`src/rtl/axi_pkg.sv`:
```
// Shared AXI3 encodings, engine state type and response-severity helper.
package axi_pkg;

   localparam logic [1:0] BURST_FIXED = 2'b00;
   localparam logic [1:0] BURST_INCR  = 2'b01;
   localparam logic [1:0] BURST_WRAP  = 2'b10;

   localparam logic [1:0] RESP_OKAY   = 2'b00;
   localparam logic [1:0] RESP_EXOKAY = 2'b01;
   localparam logic [1:0] RESP_SLVERR = 2'b10;
   localparam logic [1:0] RESP_DECERR = 2'b11;

   localparam logic [1:0] LOCK_NORMAL   = 2'b00;
   localparam logic [3:0] CACHE_DEFAULT = 4'b0000;
   localparam logic [2:0] PROT_NORMAL   = 3'b000;

   typedef enum logic [2:0] {
      ST_IDLE,
      ST_AW,
      ST_W,
      ST_B,
      ST_AR,
      ST_R,
      ST_RSP
   } state_e;

   // DECERR outranks SLVERR, which outranks the OKAY family.
   function automatic logic [1:0] respSeverity(input logic [1:0] resp);
      logic [1:0] sev;
      sev = 2'd0;
      if (resp == RESP_DECERR) sev = 2'd2;
      else if (resp == RESP_SLVERR) sev = 2'd1;
      return sev;
   endfunction

   function automatic logic [1:0] worstResp(input logic [1:0] a, input logic [1:0] b);
      return (respSeverity(b) > respSeverity(a)) ? b : a;
   endfunction

endpackage

```
`src/rtl/axi_master_engine_if.sv`:
```
// Bundles the command, data-stream, response and AXI3 channel signals of the engine.
interface axi_master_engine_if #(
   parameter int DATA_WIDTH = 32,
   parameter int ADDR_WIDTH = 32,
   parameter int ID_WIDTH   = 4
);
   localparam int STRB_WIDTH = DATA_WIDTH / 8;

   logic                  cmd_valid;
   logic                  cmd_ready;
   logic                  cmd_write;
   logic [ID_WIDTH-1:0]   cmd_id;
   logic [ADDR_WIDTH-1:0] cmd_addr;
   logic [3:0]            cmd_len;
   logic [2:0]            cmd_size;
   logic [1:0]            cmd_burst;

   logic                  wd_valid;
   logic                  wd_ready;
   logic [DATA_WIDTH-1:0] wd_data;
   logic [STRB_WIDTH-1:0] wd_strb;

   logic                  rd_valid;
   logic                  rd_ready;
   logic [DATA_WIDTH-1:0] rd_data;
   logic                  rd_last;

   logic                  rsp_valid;
   logic                  rsp_ready;
   logic                  rsp_write;
   logic [1:0]            rsp_resp;
   logic                  rsp_err;

   logic [ID_WIDTH-1:0]   awid;
   logic [ADDR_WIDTH-1:0] awaddr;
   logic [3:0]            awlen;
   logic [2:0]            awsize;
   logic [1:0]            awburst;
   logic [1:0]            awlock;
   logic [3:0]            awcache;
   logic [2:0]            awprot;
   logic                  awvalid;
   logic                  awready;

   logic [ID_WIDTH-1:0]   wid;
   logic [DATA_WIDTH-1:0] wdata;
   logic [STRB_WIDTH-1:0] wstrb;
   logic                  wlast;
   logic                  wvalid;
   logic                  wready;

   logic [ID_WIDTH-1:0]   bid;
   logic [1:0]            bresp;
   logic                  bvalid;
   logic                  bready;

   logic [ID_WIDTH-1:0]   arid;
   logic [ADDR_WIDTH-1:0] araddr;
   logic [3:0]            arlen;
   logic [2:0]            arsize;
   logic [1:0]            arburst;
   logic [1:0]            arlock;
   logic [3:0]            arcache;
   logic [2:0]            arprot;
   logic                  arvalid;
   logic                  arready;

   logic [ID_WIDTH-1:0]   rid;
   logic [DATA_WIDTH-1:0] rdata;
   logic [1:0]            rresp;
   logic                  rlast;
   logic                  rvalid;
   logic                  rready;

   modport master (
      input  cmd_valid, cmd_write, cmd_id, cmd_addr, cmd_len, cmd_size, cmd_burst,
      output cmd_ready,
      input  wd_valid, wd_data, wd_strb,
      output wd_ready,
      output rd_valid, rd_data, rd_last,
      input  rd_ready,
      output rsp_valid, rsp_write, rsp_resp, rsp_err,
      input  rsp_ready,
      output awid, awaddr, awlen, awsize, awburst, awlock, awcache, awprot, awvalid,
      input  awready,
      output wid, wdata, wstrb, wlast, wvalid,
      input  wready,
      input  bid, bresp, bvalid,
      output bready,
      output arid, araddr, arlen, arsize, arburst, arlock, arcache, arprot, arvalid,
      input  arready,
      input  rid, rdata, rresp, rlast, rvalid,
      output rready
   );

   modport slave (
      output cmd_valid, cmd_write, cmd_id, cmd_addr, cmd_len, cmd_size, cmd_burst,
      input  cmd_ready,
      output wd_valid, wd_data, wd_strb,
      input  wd_ready,
      input  rd_valid, rd_data, rd_last,
      output rd_ready,
      input  rsp_valid, rsp_write, rsp_resp, rsp_err,
      output rsp_ready,
      input  awid, awaddr, awlen, awsize, awburst, awlock, awcache, awprot, awvalid,
      output awready,
      input  wid, wdata, wstrb, wlast, wvalid,
      output wready,
      output bid, bresp, bvalid,
      input  bready,
      input  arid, araddr, arlen, arsize, arburst, arlock, arcache, arprot, arvalid,
      output arready,
      output rid, rdata, rresp, rlast, rvalid,
      input  rready
   );

endinterface

```
`src/rtl/axi_master_engine.sv`:
```
// Single-outstanding AXI3 master: latches one command, runs AW/W/B or AR/R, reports completion.
module axi_master_engine
   import axi_pkg::*;
#(
   parameter int DATA_WIDTH = 32,
   parameter int ADDR_WIDTH = 32,
   parameter int ID_WIDTH   = 4
) (
   input  logic                aclk,
   input  logic                aresetn,
   axi_master_engine_if.master bus,
   output logic                err_sticky
);

   localparam int STRB_WIDTH = DATA_WIDTH / 8;

   state_e                state_q, state_d;
   logic                  readyEn_q, readyEn_d;
   logic                  write_q, write_d;
   logic [ID_WIDTH-1:0]   id_q, id_d;
   logic [ADDR_WIDTH-1:0] addr_q, addr_d;
   logic [3:0]            len_q, len_d;
   logic [2:0]            size_q, size_d;
   logic [1:0]            burst_q, burst_d;
   logic [3:0]            beatCnt_q, beatCnt_d;
   logic [1:0]            resp_q, resp_d;
   logic                  err_q, err_d;
   logic                  sticky_q, sticky_d;
   logic                  rspErr;
   logic                  lastBeat;

   assign rspErr   = err_q | (resp_q != RESP_OKAY);
   assign lastBeat = (beatCnt_q == len_q);

   // State and datapath registers; reset aborts any burst and clears every latched field.
   always_ff @(posedge aclk) begin
      if (!aresetn) begin
         state_q   <= ST_IDLE;
         readyEn_q <= 1'b0;
         write_q   <= 1'b0;
         id_q      <= '0;
         addr_q    <= '0;
         len_q     <= '0;
         size_q    <= '0;
         burst_q   <= '0;
         beatCnt_q <= '0;
         resp_q    <= RESP_OKAY;
         err_q     <= 1'b0;
         sticky_q  <= 1'b0;
      end else begin
         state_q   <= state_d;
         readyEn_q <= readyEn_d;
         write_q   <= write_d;
         id_q      <= id_d;
         addr_q    <= addr_d;
         len_q     <= len_d;
         size_q    <= size_d;
         burst_q   <= burst_d;
         beatCnt_q <= beatCnt_d;
         resp_q    <= resp_d;
         err_q     <= err_d;
         sticky_q  <= sticky_d;
      end
   end

   // Next-state logic: channel sequencing, beat counting and worst-response merge.
   always_comb begin
      state_d   = state_q;
      readyEn_d = 1'b1;
      write_d   = write_q;
      id_d      = id_q;
      addr_d    = addr_q;
      len_d     = len_q;
      size_d    = size_q;
      burst_d   = burst_q;
      beatCnt_d = beatCnt_q;
      resp_d    = resp_q;
      err_d     = err_q;
      sticky_d  = sticky_q | ((state_q == ST_RSP) & rspErr);
      unique case (state_q)
         ST_IDLE: begin
            if (bus.cmd_valid && readyEn_q) begin
               write_d   = bus.cmd_write;
               id_d      = bus.cmd_id;
               addr_d    = bus.cmd_addr;
               len_d     = bus.cmd_len;
               size_d    = bus.cmd_size;
               burst_d   = bus.cmd_burst;
               beatCnt_d = '0;
               resp_d    = RESP_OKAY;
               err_d     = 1'b0;
               state_d   = bus.cmd_write ? ST_AW : ST_AR;
            end
         end
         ST_AW: begin
            if (bus.awready) state_d = ST_W;
         end
         ST_W: begin
            if (bus.wd_valid && bus.wready) begin
               if (lastBeat) begin
                  beatCnt_d = '0;
                  state_d   = ST_B;
               end else begin
                  beatCnt_d = beatCnt_q + 4'd1;
               end
            end
         end
         ST_B: begin
            if (bus.bvalid) begin
               resp_d = worstResp(resp_q, bus.bresp);
               if (bus.bid != id_q) err_d = 1'b1;
               state_d = ST_RSP;
            end
         end
         ST_AR: begin
            if (bus.arready) state_d = ST_R;
         end
         ST_R: begin
            if (bus.rvalid && bus.rd_ready) begin
               resp_d = worstResp(resp_q, bus.rresp);
               if (bus.rlast != lastBeat) err_d = 1'b1;
               if (lastBeat) begin
                  beatCnt_d = '0;
                  state_d   = ST_RSP;
               end else begin
                  beatCnt_d = beatCnt_q + 4'd1;
               end
            end
         end
         ST_RSP: begin
            if (bus.rsp_ready) state_d = ST_IDLE;
         end
         default: state_d = ST_IDLE;
      endcase
   end

   // Output decode: registered command fields on AW/AR, gated pass-through on the data streams.
   always_comb begin
      bus.cmd_ready = (state_q == ST_IDLE) && readyEn_q;

      bus.awid    = id_q;
      bus.awaddr  = addr_q;
      bus.awlen   = len_q;
      bus.awsize  = size_q;
      bus.awburst = burst_q;
      bus.awlock  = LOCK_NORMAL;
      bus.awcache = CACHE_DEFAULT;
      bus.awprot  = PROT_NORMAL;
      bus.awvalid = (state_q == ST_AW);

      bus.arid    = id_q;
      bus.araddr  = addr_q;
      bus.arlen   = len_q;
      bus.arsize  = size_q;
      bus.arburst = burst_q;
      bus.arlock  = LOCK_NORMAL;
      bus.arcache = CACHE_DEFAULT;
      bus.arprot  = PROT_NORMAL;
      bus.arvalid = (state_q == ST_AR);

      bus.wid      = id_q;
      bus.wdata    = (state_q == ST_W) ? bus.wd_data : {DATA_WIDTH{1'b0}};
      bus.wstrb    = (state_q == ST_W) ? bus.wd_strb : {STRB_WIDTH{1'b0}};
      bus.wlast    = (state_q == ST_W) && lastBeat;
      bus.wvalid   = (state_q == ST_W) && bus.wd_valid;
      bus.wd_ready = (state_q == ST_W) && bus.wready;

      bus.bready = (state_q == ST_B);

      bus.rd_valid = (state_q == ST_R) && bus.rvalid;
      bus.rd_data  = (state_q == ST_R) ? bus.rdata : {DATA_WIDTH{1'b0}};
      bus.rd_last  = (state_q == ST_R) && lastBeat;
      bus.rready   = (state_q == ST_R) && bus.rd_ready;

      bus.rsp_valid = (state_q == ST_RSP);
      bus.rsp_write = write_q;
      bus.rsp_resp  = resp_q;
      bus.rsp_err   = rspErr;

      err_sticky = sticky_q | ((state_q == ST_RSP) & rspErr);
   end

endmodule

```
`src/flat_wrapper.sv`:
```
// flat-port wrapper written by rule: the top's interface ports become plain ports
module axi_master_engine_flat import axi_pkg::*;
#(
   parameter int DATA_WIDTH = 32,
   parameter int ADDR_WIDTH = 32,
   parameter int ID_WIDTH   = 4
)
  (aclk, aresetn, err_sticky, bus_cmd_valid, bus_cmd_write, bus_cmd_id, bus_cmd_addr, bus_cmd_len, bus_cmd_size, bus_cmd_burst, bus_cmd_ready, bus_wd_valid, bus_wd_data, bus_wd_strb, bus_wd_ready, bus_rd_valid, bus_rd_data, bus_rd_last, bus_rd_ready, bus_rsp_valid, bus_rsp_write, bus_rsp_resp, bus_rsp_err, bus_rsp_ready, bus_awid, bus_awaddr, bus_awlen, bus_awsize, bus_awburst, bus_awlock, bus_awcache, bus_awprot, bus_awvalid, bus_awready, bus_wid, bus_wdata, bus_wstrb, bus_wlast, bus_wvalid, bus_wready, bus_bid, bus_bresp, bus_bvalid, bus_bready, bus_arid, bus_araddr, bus_arlen, bus_arsize, bus_arburst, bus_arlock, bus_arcache, bus_arprot, bus_arvalid, bus_arready, bus_rid, bus_rdata, bus_rresp, bus_rlast, bus_rvalid, bus_rready);
  axi_master_engine_if #(.DATA_WIDTH(DATA_WIDTH), .ADDR_WIDTH(ADDR_WIDTH), .ID_WIDTH(ID_WIDTH)) bus_i ();
  input  logic aclk;
  input  logic aresetn;
  output logic err_sticky;
  input wire logic [$bits(bus_i.cmd_valid)-1:0] bus_cmd_valid;
  input wire logic [$bits(bus_i.cmd_write)-1:0] bus_cmd_write;
  input wire logic [$bits(bus_i.cmd_id)-1:0] bus_cmd_id;
  input wire logic [$bits(bus_i.cmd_addr)-1:0] bus_cmd_addr;
  input wire logic [$bits(bus_i.cmd_len)-1:0] bus_cmd_len;
  input wire logic [$bits(bus_i.cmd_size)-1:0] bus_cmd_size;
  input wire logic [$bits(bus_i.cmd_burst)-1:0] bus_cmd_burst;
  output wire logic [$bits(bus_i.cmd_ready)-1:0] bus_cmd_ready;
  input wire logic [$bits(bus_i.wd_valid)-1:0] bus_wd_valid;
  input wire logic [$bits(bus_i.wd_data)-1:0] bus_wd_data;
  input wire logic [$bits(bus_i.wd_strb)-1:0] bus_wd_strb;
  output wire logic [$bits(bus_i.wd_ready)-1:0] bus_wd_ready;
  output wire logic [$bits(bus_i.rd_valid)-1:0] bus_rd_valid;
  output wire logic [$bits(bus_i.rd_data)-1:0] bus_rd_data;
  output wire logic [$bits(bus_i.rd_last)-1:0] bus_rd_last;
  input wire logic [$bits(bus_i.rd_ready)-1:0] bus_rd_ready;
  output wire logic [$bits(bus_i.rsp_valid)-1:0] bus_rsp_valid;
  output wire logic [$bits(bus_i.rsp_write)-1:0] bus_rsp_write;
  output wire logic [$bits(bus_i.rsp_resp)-1:0] bus_rsp_resp;
  output wire logic [$bits(bus_i.rsp_err)-1:0] bus_rsp_err;
  input wire logic [$bits(bus_i.rsp_ready)-1:0] bus_rsp_ready;
  output wire logic [$bits(bus_i.awid)-1:0] bus_awid;
  output wire logic [$bits(bus_i.awaddr)-1:0] bus_awaddr;
  output wire logic [$bits(bus_i.awlen)-1:0] bus_awlen;
  output wire logic [$bits(bus_i.awsize)-1:0] bus_awsize;
  output wire logic [$bits(bus_i.awburst)-1:0] bus_awburst;
  output wire logic [$bits(bus_i.awlock)-1:0] bus_awlock;
  output wire logic [$bits(bus_i.awcache)-1:0] bus_awcache;
  output wire logic [$bits(bus_i.awprot)-1:0] bus_awprot;
  output wire logic [$bits(bus_i.awvalid)-1:0] bus_awvalid;
  input wire logic [$bits(bus_i.awready)-1:0] bus_awready;
  output wire logic [$bits(bus_i.wid)-1:0] bus_wid;
  output wire logic [$bits(bus_i.wdata)-1:0] bus_wdata;
  output wire logic [$bits(bus_i.wstrb)-1:0] bus_wstrb;
  output wire logic [$bits(bus_i.wlast)-1:0] bus_wlast;
  output wire logic [$bits(bus_i.wvalid)-1:0] bus_wvalid;
  input wire logic [$bits(bus_i.wready)-1:0] bus_wready;
  input wire logic [$bits(bus_i.bid)-1:0] bus_bid;
  input wire logic [$bits(bus_i.bresp)-1:0] bus_bresp;
  input wire logic [$bits(bus_i.bvalid)-1:0] bus_bvalid;
  output wire logic [$bits(bus_i.bready)-1:0] bus_bready;
  output wire logic [$bits(bus_i.arid)-1:0] bus_arid;
  output wire logic [$bits(bus_i.araddr)-1:0] bus_araddr;
  output wire logic [$bits(bus_i.arlen)-1:0] bus_arlen;
  output wire logic [$bits(bus_i.arsize)-1:0] bus_arsize;
  output wire logic [$bits(bus_i.arburst)-1:0] bus_arburst;
  output wire logic [$bits(bus_i.arlock)-1:0] bus_arlock;
  output wire logic [$bits(bus_i.arcache)-1:0] bus_arcache;
  output wire logic [$bits(bus_i.arprot)-1:0] bus_arprot;
  output wire logic [$bits(bus_i.arvalid)-1:0] bus_arvalid;
  input wire logic [$bits(bus_i.arready)-1:0] bus_arready;
  input wire logic [$bits(bus_i.rid)-1:0] bus_rid;
  input wire logic [$bits(bus_i.rdata)-1:0] bus_rdata;
  input wire logic [$bits(bus_i.rresp)-1:0] bus_rresp;
  input wire logic [$bits(bus_i.rlast)-1:0] bus_rlast;
  input wire logic [$bits(bus_i.rvalid)-1:0] bus_rvalid;
  output wire logic [$bits(bus_i.rready)-1:0] bus_rready;
  assign bus_i.cmd_valid = bus_cmd_valid;
  assign bus_i.cmd_write = bus_cmd_write;
  assign bus_i.cmd_id = bus_cmd_id;
  assign bus_i.cmd_addr = bus_cmd_addr;
  assign bus_i.cmd_len = bus_cmd_len;
  assign bus_i.cmd_size = bus_cmd_size;
  assign bus_i.cmd_burst = bus_cmd_burst;
  assign bus_cmd_ready = bus_i.cmd_ready;
  assign bus_i.wd_valid = bus_wd_valid;
  assign bus_i.wd_data = bus_wd_data;
  assign bus_i.wd_strb = bus_wd_strb;
  assign bus_wd_ready = bus_i.wd_ready;
  assign bus_rd_valid = bus_i.rd_valid;
  assign bus_rd_data = bus_i.rd_data;
  assign bus_rd_last = bus_i.rd_last;
  assign bus_i.rd_ready = bus_rd_ready;
  assign bus_rsp_valid = bus_i.rsp_valid;
  assign bus_rsp_write = bus_i.rsp_write;
  assign bus_rsp_resp = bus_i.rsp_resp;
  assign bus_rsp_err = bus_i.rsp_err;
  assign bus_i.rsp_ready = bus_rsp_ready;
  assign bus_awid = bus_i.awid;
  assign bus_awaddr = bus_i.awaddr;
  assign bus_awlen = bus_i.awlen;
  assign bus_awsize = bus_i.awsize;
  assign bus_awburst = bus_i.awburst;
  assign bus_awlock = bus_i.awlock;
  assign bus_awcache = bus_i.awcache;
  assign bus_awprot = bus_i.awprot;
  assign bus_awvalid = bus_i.awvalid;
  assign bus_i.awready = bus_awready;
  assign bus_wid = bus_i.wid;
  assign bus_wdata = bus_i.wdata;
  assign bus_wstrb = bus_i.wstrb;
  assign bus_wlast = bus_i.wlast;
  assign bus_wvalid = bus_i.wvalid;
  assign bus_i.wready = bus_wready;
  assign bus_i.bid = bus_bid;
  assign bus_i.bresp = bus_bresp;
  assign bus_i.bvalid = bus_bvalid;
  assign bus_bready = bus_i.bready;
  assign bus_arid = bus_i.arid;
  assign bus_araddr = bus_i.araddr;
  assign bus_arlen = bus_i.arlen;
  assign bus_arsize = bus_i.arsize;
  assign bus_arburst = bus_i.arburst;
  assign bus_arlock = bus_i.arlock;
  assign bus_arcache = bus_i.arcache;
  assign bus_arprot = bus_i.arprot;
  assign bus_arvalid = bus_i.arvalid;
  assign bus_i.arready = bus_arready;
  assign bus_i.rid = bus_rid;
  assign bus_i.rdata = bus_rdata;
  assign bus_i.rresp = bus_rresp;
  assign bus_i.rlast = bus_rlast;
  assign bus_i.rvalid = bus_rvalid;
  assign bus_rready = bus_i.rready;
  axi_master_engine #(.DATA_WIDTH(DATA_WIDTH), .ADDR_WIDTH(ADDR_WIDTH), .ID_WIDTH(ID_WIDTH)) u_core (.aclk(aclk), .aresetn(aresetn), .bus(bus_i), .err_sticky(err_sticky));
endmodule
```
`config.mk`:
```
export PLATFORM = asap7
export DESIGN_NAME = axi_master_engine_flat
export DESIGN_NICKNAME = d
export VERILOG_FILES = /design/src/rtl/axi_pkg.sv /design/src/rtl/axi_master_engine_if.sv /design/src/rtl/axi_master_engine.sv /design/src/flat_wrapper.sv
export SDC_FILE = /design/constraint.sdc
export NUM_CORES = 1
export LEC_CHECK = 0
export ABC_AREA = 1
export BUFFER_PORTS_ARGS = -buffer_cell BUFx2_ASAP7_75t_R
export CAP_MARGIN = 5
export CORE_MARGIN = 1.5
export CORE_UTILIZATION = 39
export CORNER = BC
export CTS_CLUSTER_DIAMETER = 8
export DETAILED_ROUTE_END_ITERATION = 6
export PLACE_DENSITY = 0.83
export SETUP_SLACK_MARGIN = 30.0
export SYNTH_ARGS = -nofsm -noshare
export SYNTH_HDL_FRONTEND = slang
export SYNTH_SLANG_ARGS = --single-unit
```
`constraint.sdc`:
```
# times in ps, capacitances in fF
create_clock -name aclk -period 190 [get_ports aclk]
set_input_delay 38 -clock aclk [delete_from_list [all_inputs] [get_ports aclk]]
set_output_delay 38 -clock aclk [all_outputs]
set_load 2 [all_outputs]
```
Word-level counts from Yosys, hierarchy flattened --
Index checks and enable logic that the tools add are counted.
Word-level totals: flip-flop bits (word level) 58, latch bits 0, RAM bits 0, memory bits (read-only) 0, bits of input ports 138, output and inout bits 196, logic and storage cells 111, memories 0
Cells by class: add/subtract/negate cells 1, multipliers 0, divide/modulo/power cells 0, $lt $le $gt $ge 2, equality and inequality tests 28, shifts and indexed selects 0, multiplexer cells 46, bitwise operators 3, reduce and logical (&&, ||, !) cells 19
Operators with widths (number):
- $mux W32 | 2
- $mux W2 | 16
- $mux W3 | 10
- $ne A2 B1 Y1 const B | 12
- $pmux W3 S7 | 1
- $mux W4 | 5
- $eq A2 B2 Y1 const B | 6
- $pmux W4 S3 | 1
- $reduce_and A6 Y1 | 2
- $logic_and A1 B1 Y1 | 10
- $eq A3 B3 Y1 const B | 3
- $mux W1 | 9
- $reduce_and A9 Y1 | 1
- $eq A3 B2 Y1 const B | 2
- $pmux W2 S3 | 1
- $reduce_bool A3 Y1 | 2
- $add A4 B1 Y4 const B | 1
- $eq A4 B4 Y1 | 1
- $gt A2 B2 Y1 | 2
- $ne A4 B4 Y1 | 1
- $reduce_and A4 Y1 | 1
- $eq A3 B1 Y1 const B | 1
- $logic_not A3 Y1 | 1
- $pmux W1 S3 | 1
- 6 further kinds | 7

Depth between registers and ports, before layout --
Gate-level depths: netlist (run 1).
word-level depth 9, gate-level depth with buffers 10, gate-level depth less buffers 9

Least setup slack after synthesis (run 1) --
No wires, ideal clock.
path type reg-to-output, start point register u_core.state_q[0], end point output port bus_wdata[0], arrival time 158.6 ps, required time 152.0 ps, path slack -6.6 ps, stages on the path, launching flop included 7, path buffers 3, cells stage by stage DFFHQNx1 BUFx6f INVx4 NOR2x1 BUFx2 BUFx2 AND3x1
Between the ends: cells in the longest elaborated chain, start to end 2
Ends and longest elaborated chain:
- start, declared | line axi_master_engine.sv:17 | state_e state_q, state_d;
- start signal, assigned | line axi_master_engine.sv:51 | state_q <= state_d;
- $eq A3 B2 Y1 | line axi_master_engine.sv:162 | bus.wdata = (state_q == ST_W) ? bus.wd_data : {DATA_WIDTH{1'b0}};
- $mux W32 | line axi_master_engine.sv:162
- end, declared | line flat_wrapper.sv:45 | output wire logic [$bits(bus_i.wdata)-1:0] bus_wdata;
Every way passes these cells.

Worst setup path after layout (run 1) --
start point register u_core.state_q[0], end point output port bus_wdata[23]
The elaborated chain is that of the path after synthesis.

==> flow_summary.toml, run 1 <==
[power]
ir_drop_v = 0.00759
pwr_density_cell_nw_per_um2 = 31800
p_leak_nw = 80.8

[outcome]
violations = "negative setup slack"
status = "finished, violations left"

[die]
rows = 44
io-pin-count = 334
dieHeight_um = 15.1
die_area_um2 = 228
chipWidth_um = 15.1
initial_core_util = 0.399
core_um2 = 143

[synthesis]
synth_cells = 499
yosys_warnings = 1
synth_flop_cell = "DFFHQNx1"
avgSynthCellArea_um2 = 0.115
netlist_area_um2 = 57.1
ys_seq_area_frac = 0.296
synth_cell_types = 33
ys_ff_latch = 58
synthArstFlopShare = 0

[worst_setup_path]
cp_data_arrival_time_ps = 192
crit_path_start_kind = "flop"
critical_path_class = "reg -> out"
cp_max_fo = 6
r2r_start = "u_core.state_q[0]$_SDFFE_PN0P_"
critPathRequiredTime_ps = 152
worstReg2RegEnd = "u_core.beatCnt_q[3]$_SDFFE_PN0P_"
critPathLaunch = "u_core.state_q[0]$_SDFFE_PN0P_"
regToRegSetupSlack_ps = -19
worst_r2r_path_depth = 12
end_kind = "output pin"

[flow_run]
cap_viol_max_count = 0

[clock_tree]
cts.clk_slew.worst_paths_ps = 18
clock_latency_ps = 46
root_buffer = "BUFx4"
clock_sinks = 58
cts_made_buffers = 9
cts_tree = "done"
cts_htree_levels = 3
cts-hold-fix-buffers = 0
clk_path_buf_depth = 2

[timing]
final-hold-violation-count = 0
report.final.slew_viol_count = 0
post-route-period-util = 1.21
fin_crit_ps = 230
tightestPinTransition_ps = 63.2
tns_ps = -3346
fmax_ghz = 4.35
finalWorstSetupSlack_ps = -39.9
rsz0062_at_grt = "true"
slew_headroom = 0.802
clock_skew_ps = 2.92
setup_violations = 136

[layout]
num_antenna_cells = 0
final_common_cell = "BUFx2"
mostFrequentLayoutCells = "BUFx2 (230), BUFx3 (95), OA21x2 (93), BUFx6f (76), DFFHQNx1 (55)"
drive_above_1_share = 0.748
register_area_um2 = 17.0
utilization = 0.692
areaGrowthSynthToFinish_pct = 73.3
multi_input_area_um2 = 34.6
fin_nets = 982
nFillCells = 610

[global_route]
overflow = 0
grt.total_usage = 0.108
grt_pass1_wl_um = 3110
grt_start_max_net_pins = 37
grt_pass1_vias = 5474

[place]
port_buffers = 311
dpl.hpwl_um = 1590
gp_congestion = 0.590

[drt]
wl_per_cell_um = 2.32
routed-wl-m4_um = 357
wl_m2_um = 742
wl_m3_um = 953
route.detailed.drc = 0
dr.pass1.iters = 3
top_layer_used = "M5"
wirelength_um = 2180
ant_nets = 0
drt_iter0_drc = 120
vias = 5799
routed_via_density = 6.19

[min_path]
hold_path_end = "u_core.bus.araddr[26]$_SDFFE_PN0P_"
hold_path_class = "in -> reg"
hold_path_depth = 2
hp-start = "bus_cmd_addr[26]"
[synthesized netlist by cell type, types with 6 or more instances]
| cell | number | area, µm² |
|---|---|---|
| AND2x2 | 36 | 3.15 |
| NAND2x2 | 6 | 0.875 |
| OAI21x1 | 8 | 0.933 |
| BUFx3 | 6 | 0.525 |
| NOR2x1 | 14 | 1.22 |
| NAND2x1 | 20 | 1.75 |
| BUFx2 | 87 | 6.34 |
| DFFHQNx1 | 58 | 16.9 |
| INVx1 | 62 | 2.71 |
| NAND3x1 | 11 | 1.76 |
| OA21x2 | 93 | 9.49 |
| AOI21x1 | 12 | 1.40 |
| AND3x1 | 39 | 3.41 |
| NOR2x2 | 7 | 1.02 |
| XOR2x2 | 7 | 1.12 |
[registers in the layout, summed over array words and instances (netlist names), 2 cells and up]
signal and cells:
u_core.state_q 3, u_core.beatCnt_q 4, u_core.bus.araddr 32, u_core.bus.arlen 4
u_core.bus.arsize 3, u_core.bus.rsp_resp 2, u_core.bus.arburst 2, u_core.bus.arid 4
[what timing repair did]
item,CTS,global route
setup buffers,38,17
cloned,9,0
gates resized for setup,203,65
pin swaps,37,52
endpoints found under the setup margin,151,159
[worst max-delay path, cell delays in order (launching register included)]
cell and delay (ps):
DFFHQNx1 46, BUFx6f 21, INVx8 7, NOR2x1 16, BUFx6f 18, AND3x1 19
BUFx2 16
[cell families (layout without fill, tap and decap cells)]
group / count (synthesis) / in the layout / synth area share
flops: 58 / 58 / 0.296
simple gates: 144 / 146 / 0.260
buf+inv: 163 / 494 / 0.188
other cells: 1 / 18 / 0.000766
compound gates: 121 / 121 / 0.221
xor+xnor: 12 / 12 / 0.0339
[how the worst max path moves through the flow]
stage,endpoint,slack [ps]
2_1_floorplan,u_core.bus.rsp_resp[0]$_SDFFE_PN0P_,5
3_3_place_gp,u_core.bus.rsp_resp[0]$_SDFFE_PN0P_,2
3_5_place_dp,u_core.bus.rsp_resp[0]$_SDFFE_PN0P_,-0.1
4_1_cts,bus_wdata[26],-37
5_1_grt,bus_wdata[26],-46
6_report,bus_wdata[23],-40
[per-stage QoR]
stage / power (mW) / area, µm² / cells / setup slack [ps] / hold slack (ps)
final: 3.15 / 99.0 / 937 / -39.9 / 4.18
after global routing: 3.24 / 99.0 / 937 / -46.3 / 2.10
after CTS: 3.01 / 95.3 / 920 / -37.2 / 4.10
after detailed placement: 2.17 / 82.0 / 857 / -0.110 / 39.5
after global placement: 2.16 / 82.0 / 857 / 1.91 / 39.1
after floorplan: 1.86 / 61.0 / 516 / 5.17 / 28.8
[cell type report]
type	count	share of cell area
clock buffers	14	0.0240
clock inverters	2	0.00206
inverters	67	0.0353
multi-input cells	279	0.349
flip-flops and latches	58	0.171
well taps	88	0.0259
tie cells	18	0.00795
repair buffers	411	0.384
[metal layers]
layer,up-vias,track usage
M7,-,0
M6,0,0
M5,0,0.0393
M4,130,0.0757
M3,521,0.202
M2,2960,0.213
M1,2188,-
[report_power, final]
group          switching (mW)  leakage (nW)  internal, mW
sequential             0.0444          9.56         0.629
clock                   0.195          2.30         0.344
combinational           0.927          69.0          1.01
total                    1.17          80.8          1.98
Note: power is estimated with default switching activity, not from simulation.
==> run 2, diff against run 1 <==
--- a/config.mk
+++ b/config.mk
@@ -8,8 +8,10 @@
 export ABC_AREA = 1
 export BUFFER_PORTS_ARGS = -buffer_cell BUFx2_ASAP7_75t_R
 export CAP_MARGIN = 5
+export CELL_PAD_IN_SITES_DETAIL_PLACEMENT = 0
+export CELL_PAD_IN_SITES_GLOBAL_PLACEMENT = 1
 export CORE_MARGIN = 1.5
-export CORE_UTILIZATION = 39
+export CORE_UTILIZATION = 27
 export CORNER = BC
 export CTS_CLUSTER_DIAMETER = 8
 export DETAILED_ROUTE_END_ITERATION = 6
==> run 2 against run 1 <==
Effect of this change: the run still ends with negative setup slack unresolved; highest routed layer unchanged; final cell count up 1.8%; register-to-register slack is essentially flat; first-iteration DRC count shrank 27%; hold slack got worse by 0.44 ps; critical path depth unchanged; utilization shrank 21 points; largest power group unchanged; setup slack worse by 3.0 ps; power shrank 1.5%; clock skew hardly changed; via count decreased by 4.0%; critical endpoint is now bus_wdata[24]; flip-flop and latch count unchanged; global-route usage is 2.9 points lower.
==> flow_summary.toml, run 2 (synthesis gave the netlist of run 1 again) <==
[drt]
wl_per_cell_um = 2.21
vias = 5566
dr.pass1.iters = 4
drt_iter0_drc = 88
route.detailed.drc = 0
routed_via_density = 5.83
wirelength_um = 2110
ant_nets = 0

[layout]
largest_reg_flops = 32
num_antenna_cells = 0
fin_nets = 981
stdcell_count = 954
drive_above_1_share = 0.756
areaGrowthSynthToFinish_pct = 76.2
mostFrequentLayoutCells = "BUFx2 (222), BUFx6f (95), OA21x2 (93), BUFx3 (88), DFFHQNx1 (55)"
utilization = 0.484
final_common_cell = "BUFx2"

[worst_setup_path]
critical_path_class = "reg -> out"
cp_max_fo = 8
end_kind = "output pin"
cp_data_arrival_time_ps = 195
crit_path_start_kind = "flop"
critPathRequiredTime_ps = 152

[timing]
rsz0062_at_grt = "true"
fmax_ghz = 4.29
setup_violations = 136
clock_skew_ps = 2.88
final-hold-violation-count = 0
post-route-period-util = 1.23
report.final.slew_viol_count = 0
slew_headroom = 0.803
finalWorstSetupSlack_ps = -42.9
tightestPinTransition_ps = 63.2
fin_crit_ps = 233

[die]
io-pin-count = 334
initial_core_util = 0.275
rows = 53
core_um2 = 208
dieHeight_um = 17.5
chipWidth_um = 17.5
die_area_um2 = 308

[clock_tree]
clock_sinks = 58
cts.clk_slew.worst_paths_ps = 17
root_buffer = "BUFx4"
cts_htree_levels = 3
cts_tree = "done"
clock_latency_ps = 47
cts_made_buffers = 9
clk_path_buf_depth = 2

[outcome]
violations = "negative setup slack"
status = "finished, violations left"

[global_route]
grt_pass1_wl_um = 3020
grt.total_usage = 0.0786
overflow = 0
grt_start_max_net_pins = 39
grt_pass1_vias = 5317

[power]
pwr_density_cell_nw_per_um2 = 30800
ir_drop_v = 0.00769
p_total_mw = 3.10
p_leak_nw = 83.2

[place]
dpl.hpwl_um = 1630
gp_congestion = 0.557
port_buffers = 311
placed_cells = 871

[flow_run]
cap_viol_max_count = 0

[min_path]
hold_path_class = "in -> reg"
run 2: repair_timing:
| action | in CTS | in global routing |
|---|---|---|
| endpoints found under the setup margin | 159 | 161 |
| hold buffers | 0 | 9 |
| gates resized for setup | 274 | 57 |
| setup buffers | 34 | 16 |
| cloned | 8 | 0 |
| pin swaps | 40 | 46 |
| hold endpoints to repair | 0 | 9 |
run 2: per-stage QoR:
stage               setup TNS, ps  cell area [µm²]  setup WS (ps)  hold WS, ps
CTS                         -2811             96.7          -41.0         1.89
global route                -4431              101          -49.7       0.0381
finish                      -3572              101          -42.9         3.74
floorplan                       0             61.0           5.17         28.8
global placement            -2.42             82.2          -2.37         40.3
detailed placement          -6.76             82.2          -2.82         40.5
run 2: final cells by class:
cell class,instances,area [µm²]
fillers,972,107
well taps,106,3.09
inverters,67,3.54
flip-flops and latches,58,17.0
clock buffers,13,2.10
clock inverters,3,0.277
repair buffers,412,39.5
tie cells,18,0.787
multi-input cells,277,34.5
run 2: critical path: stages (launching register included):
cell and delay, ps:
DFFHQNx1 44, BUFx6f 18, INVx8 6, NOR2x2 20, BUFx6f 22, AND3x1 18
BUFx3 14
run 2: final timing paths:
path | end | cells past startpoint | slack [ps] | start
min reg2reg | u_core.err_q$_SDFFE_PN0P_ | 2 | 51 | u_core.err_q$_SDFFE_PN0P_
min | u_core.bus.arsize[2]$_SDFFE_PN0P_ | 2 | 4 | bus_cmd_size[2]
max reg2reg | u_core.beatCnt_q[0]$_SDFFE_PN0P_ | 10 | -20 | u_core.state_q[0]$_SDFFE_PN0P_
max | bus_wdata[24] | 6 | -43 | u_core.state_q[0]$_SDFFE_PN0P_
run 2: power breakdown:
group | switching, mW | internal, mW | total (mW)
sequential | 0.0417 | 0.629 | 0.670
combinational | 0.913 | 1.02 | 1.93
clock | 0.198 | 0.305 | 0.503
run 2: per-layer routing:
metal	vias to the layer above	GRT usage	routed length [µm]
M3	447	0.139	885
M4	119	0.0587	340
M1	2186	-	-
M5	0	0.0240	106
M6	0	0	0
M2	2814	0.167	775
M7	-	0	0
==> run 3, diff against run 2 <==
--- a/config.mk
+++ b/config.mk
@@ -16,6 +16,7 @@
 export CTS_CLUSTER_DIAMETER = 8
 export DETAILED_ROUTE_END_ITERATION = 6
 export PLACE_DENSITY = 0.83
+export REMOVE_ABC_BUFFERS = 1
 export SETUP_SLACK_MARGIN = 30.0
 export SYNTH_ARGS = -nofsm -noshare
 export SYNTH_HDL_FRONTEND = slang
==> run 3 against run 2 <==
Effect of this change: largest power group unchanged; critical path depth is the same; hold slack improved by 1.4 ps; flip-flop and latch count stayed put; first-iteration DRC count is 17% lower; largest cell class unchanged; utilization is 1.2 points lower; the flow still finishes with violations (negative setup slack).
==> flow_summary.toml, run 3 (synthesis gave the netlist of run 1 again) <==
[die]
initial_core_util = 0.275
dieHeight_um = 17.5
io-pin-count = 334
rows = 53
core_um2 = 208
chipWidth_um = 17.5
die_area_um2 = 308

[worst_setup_path]
worstReg2RegEnd = "u_core.bus.araddr[16]$_SDFFE_PN0P_"
critPathLaunch = "u_core.state_q[1]$_SDFFE_PN0P_"
cp_max_fo = 7
critPathRequiredTime_ps = 152
critical_path.endpoint = "bus_rd_data[25]"
worst_r2r_path_depth = 11
cp_data_arrival_time_ps = 185
critical_path_class = "reg -> out"
end_kind = "output pin"
r2r_start = "u_core.state_q[1]$_SDFFE_PN0P_"
crit_path_start_kind = "flop"
regToRegSetupSlack_ps = -24

[clock_tree]
cts_htree_levels = 3
clock_latency_ps = 46
cts_made_buffers = 9
cts-hold-fix-buffers = 0
cts.clk_slew.worst_paths_ps = 16
clk_path_buf_depth = 2
cts_tree = "done"
root_buffer = "BUFx4"
clock_sinks = 58

[drt]
wl_m3_um = 872
routed_via_density = 5.88
ant_nets = 0
wl_per_cell_um = 2.25
dr.pass1.iters = 3
drt_iter0_drc = 73
wl_m2_um = 776
vias = 5646
routed-wl-m4_um = 395
route.detailed.drc = 0
wirelength_um = 2160

[layout]
utilization = 0.473
num_antenna_cells = 0
final_design_area_no_fill_um2 = 98.3
largest_reg_flops = 32
final_common_cell = "BUFx2"
mostFrequentLayoutCells = "BUFx2 (211), BUFx3 (117), OA21x2 (93), BUFx6f (80), DFFHQNx1 (56)"
drive_above_1_share = 0.728
areaGrowthSynthToFinish_pct = 72.0
stdcell_count = 960
fin_nets = 987

[timing]
fin_crit_ps = 223
finalWorstSetupSlack_ps = -33.0
rsz0062_at_grt = "true"
fmax_ghz = 4.48
report.final.slew_viol_count = 0
tightestPinTransition_ps = 52.8
post-route-period-util = 1.17
hold_slack_ps = 5.17
setup_violations = 136
tns_ps = -3329
clock_skew_ps = 2.12
slew_headroom = 0.835
final-hold-violation-count = 0

[place]
placed_cells = 874
port_buffers = 311
dp_worst_setup_slack_ps = -0.580
place_area_um2 = 80.0
dpl.hpwl_um = 1620
gp_congestion = 0.554

[power]
pwr-share-clk = 0.172
internal-power_mw = 2.03
switching_share = 0.359
combPwrFrac = 0.617
pwr_density_cell_nw_per_um2 = 32200
p_seq_frac = 0.211
ir_drop_v = 0.00839
p_total_mw = 3.17
p_sw_mw = 1.14
p_leak_nw = 81.1

[global_route]
grt.total_usage = 0.0783
grt_pass1_vias = 5286
grt_pass1_wl_um = 3010
grt_start_max_net_pins = 36
overflow = 0

[min_path]
hold_path_class = "in -> reg"

[outcome]
status = "finished, violations left"
violations = "negative setup slack"

[flow_run]
cap_viol_max_count = 0
## run 3: changes by cell type in the layout (fill, tap and decap cells not counted), sizes merged
cell / change
INV: -3
BUF: +9
## run 3: metal layers
layer	track usage	share of wire
M2	0.165	0.36
M5	0.0290	0.053
M6	0	0
M3	0.133	0.40
M4	0.0612	0.18
M7	0	0
## run 3: worst min-delay path by stage
stage	from	to	depth (start not counted)
final	bus_cmd_addr[8]	u_core.bus.araddr[8]$_SDFFE_PN0P_	2
after global routing	bus_cmd_burst[1]	u_core.bus.arburst[1]$_SDFFE_PN0P_	2
after CTS	bus_cmd_addr[14]	u_core.bus.araddr[14]$_SDFFE_PN0P_	2
after detailed placement	u_core.err_q$_SDFFE_PN0P_	u_core.err_q$_SDFFE_PN0P_	1
after global placement	u_core.err_q$_SDFFE_PN0P_	u_core.err_q$_SDFFE_PN0P_	1
after floorplan	aresetn	u_core.readyEn_q$_DFF_P_	0
## run 3: cell type report
cell class / count / area (µm²)
tap: 106 / 3.09
sequential: 58 / 16.9
tie: 18 / 0.787
timing repair buffer: 418 / 39.3
clock buffer: 16 / 2.61
multi-input combinational: 277 / 32.0
inverter: 67 / 3.56
fill: 1025 / 110
## run 3: critical path, cell delays in order (launching register included)
cell      delay [ps]
DFFHQNx1          39
BUFx6f            19
INVx8              7
NOR3x2            18
BUFx6f            22
AND2x4            17
BUFx6f            12
## run 3: power by group through the flow
stage / Sequential (mW) / Clock (mW) / Combinational [mW]
finish: 0.668 / 0.544 / 1.95
global route: 0.672 / 0.567 / 2.03
CTS: 0.672 / 0.551 / 1.74
detailed placement: 0.688 / 0 / 1.46
global placement: 0.687 / 0 / 1.46
floorplan: 0.744 / 0 / 0.881
## run 3: what timing repair did
item,4_1_cts,5_1_grt
resized for setup,210,102
setup endpoints to repair,159,159
setup buffers,32,25
cloned,9,4
pin swaps,28,32
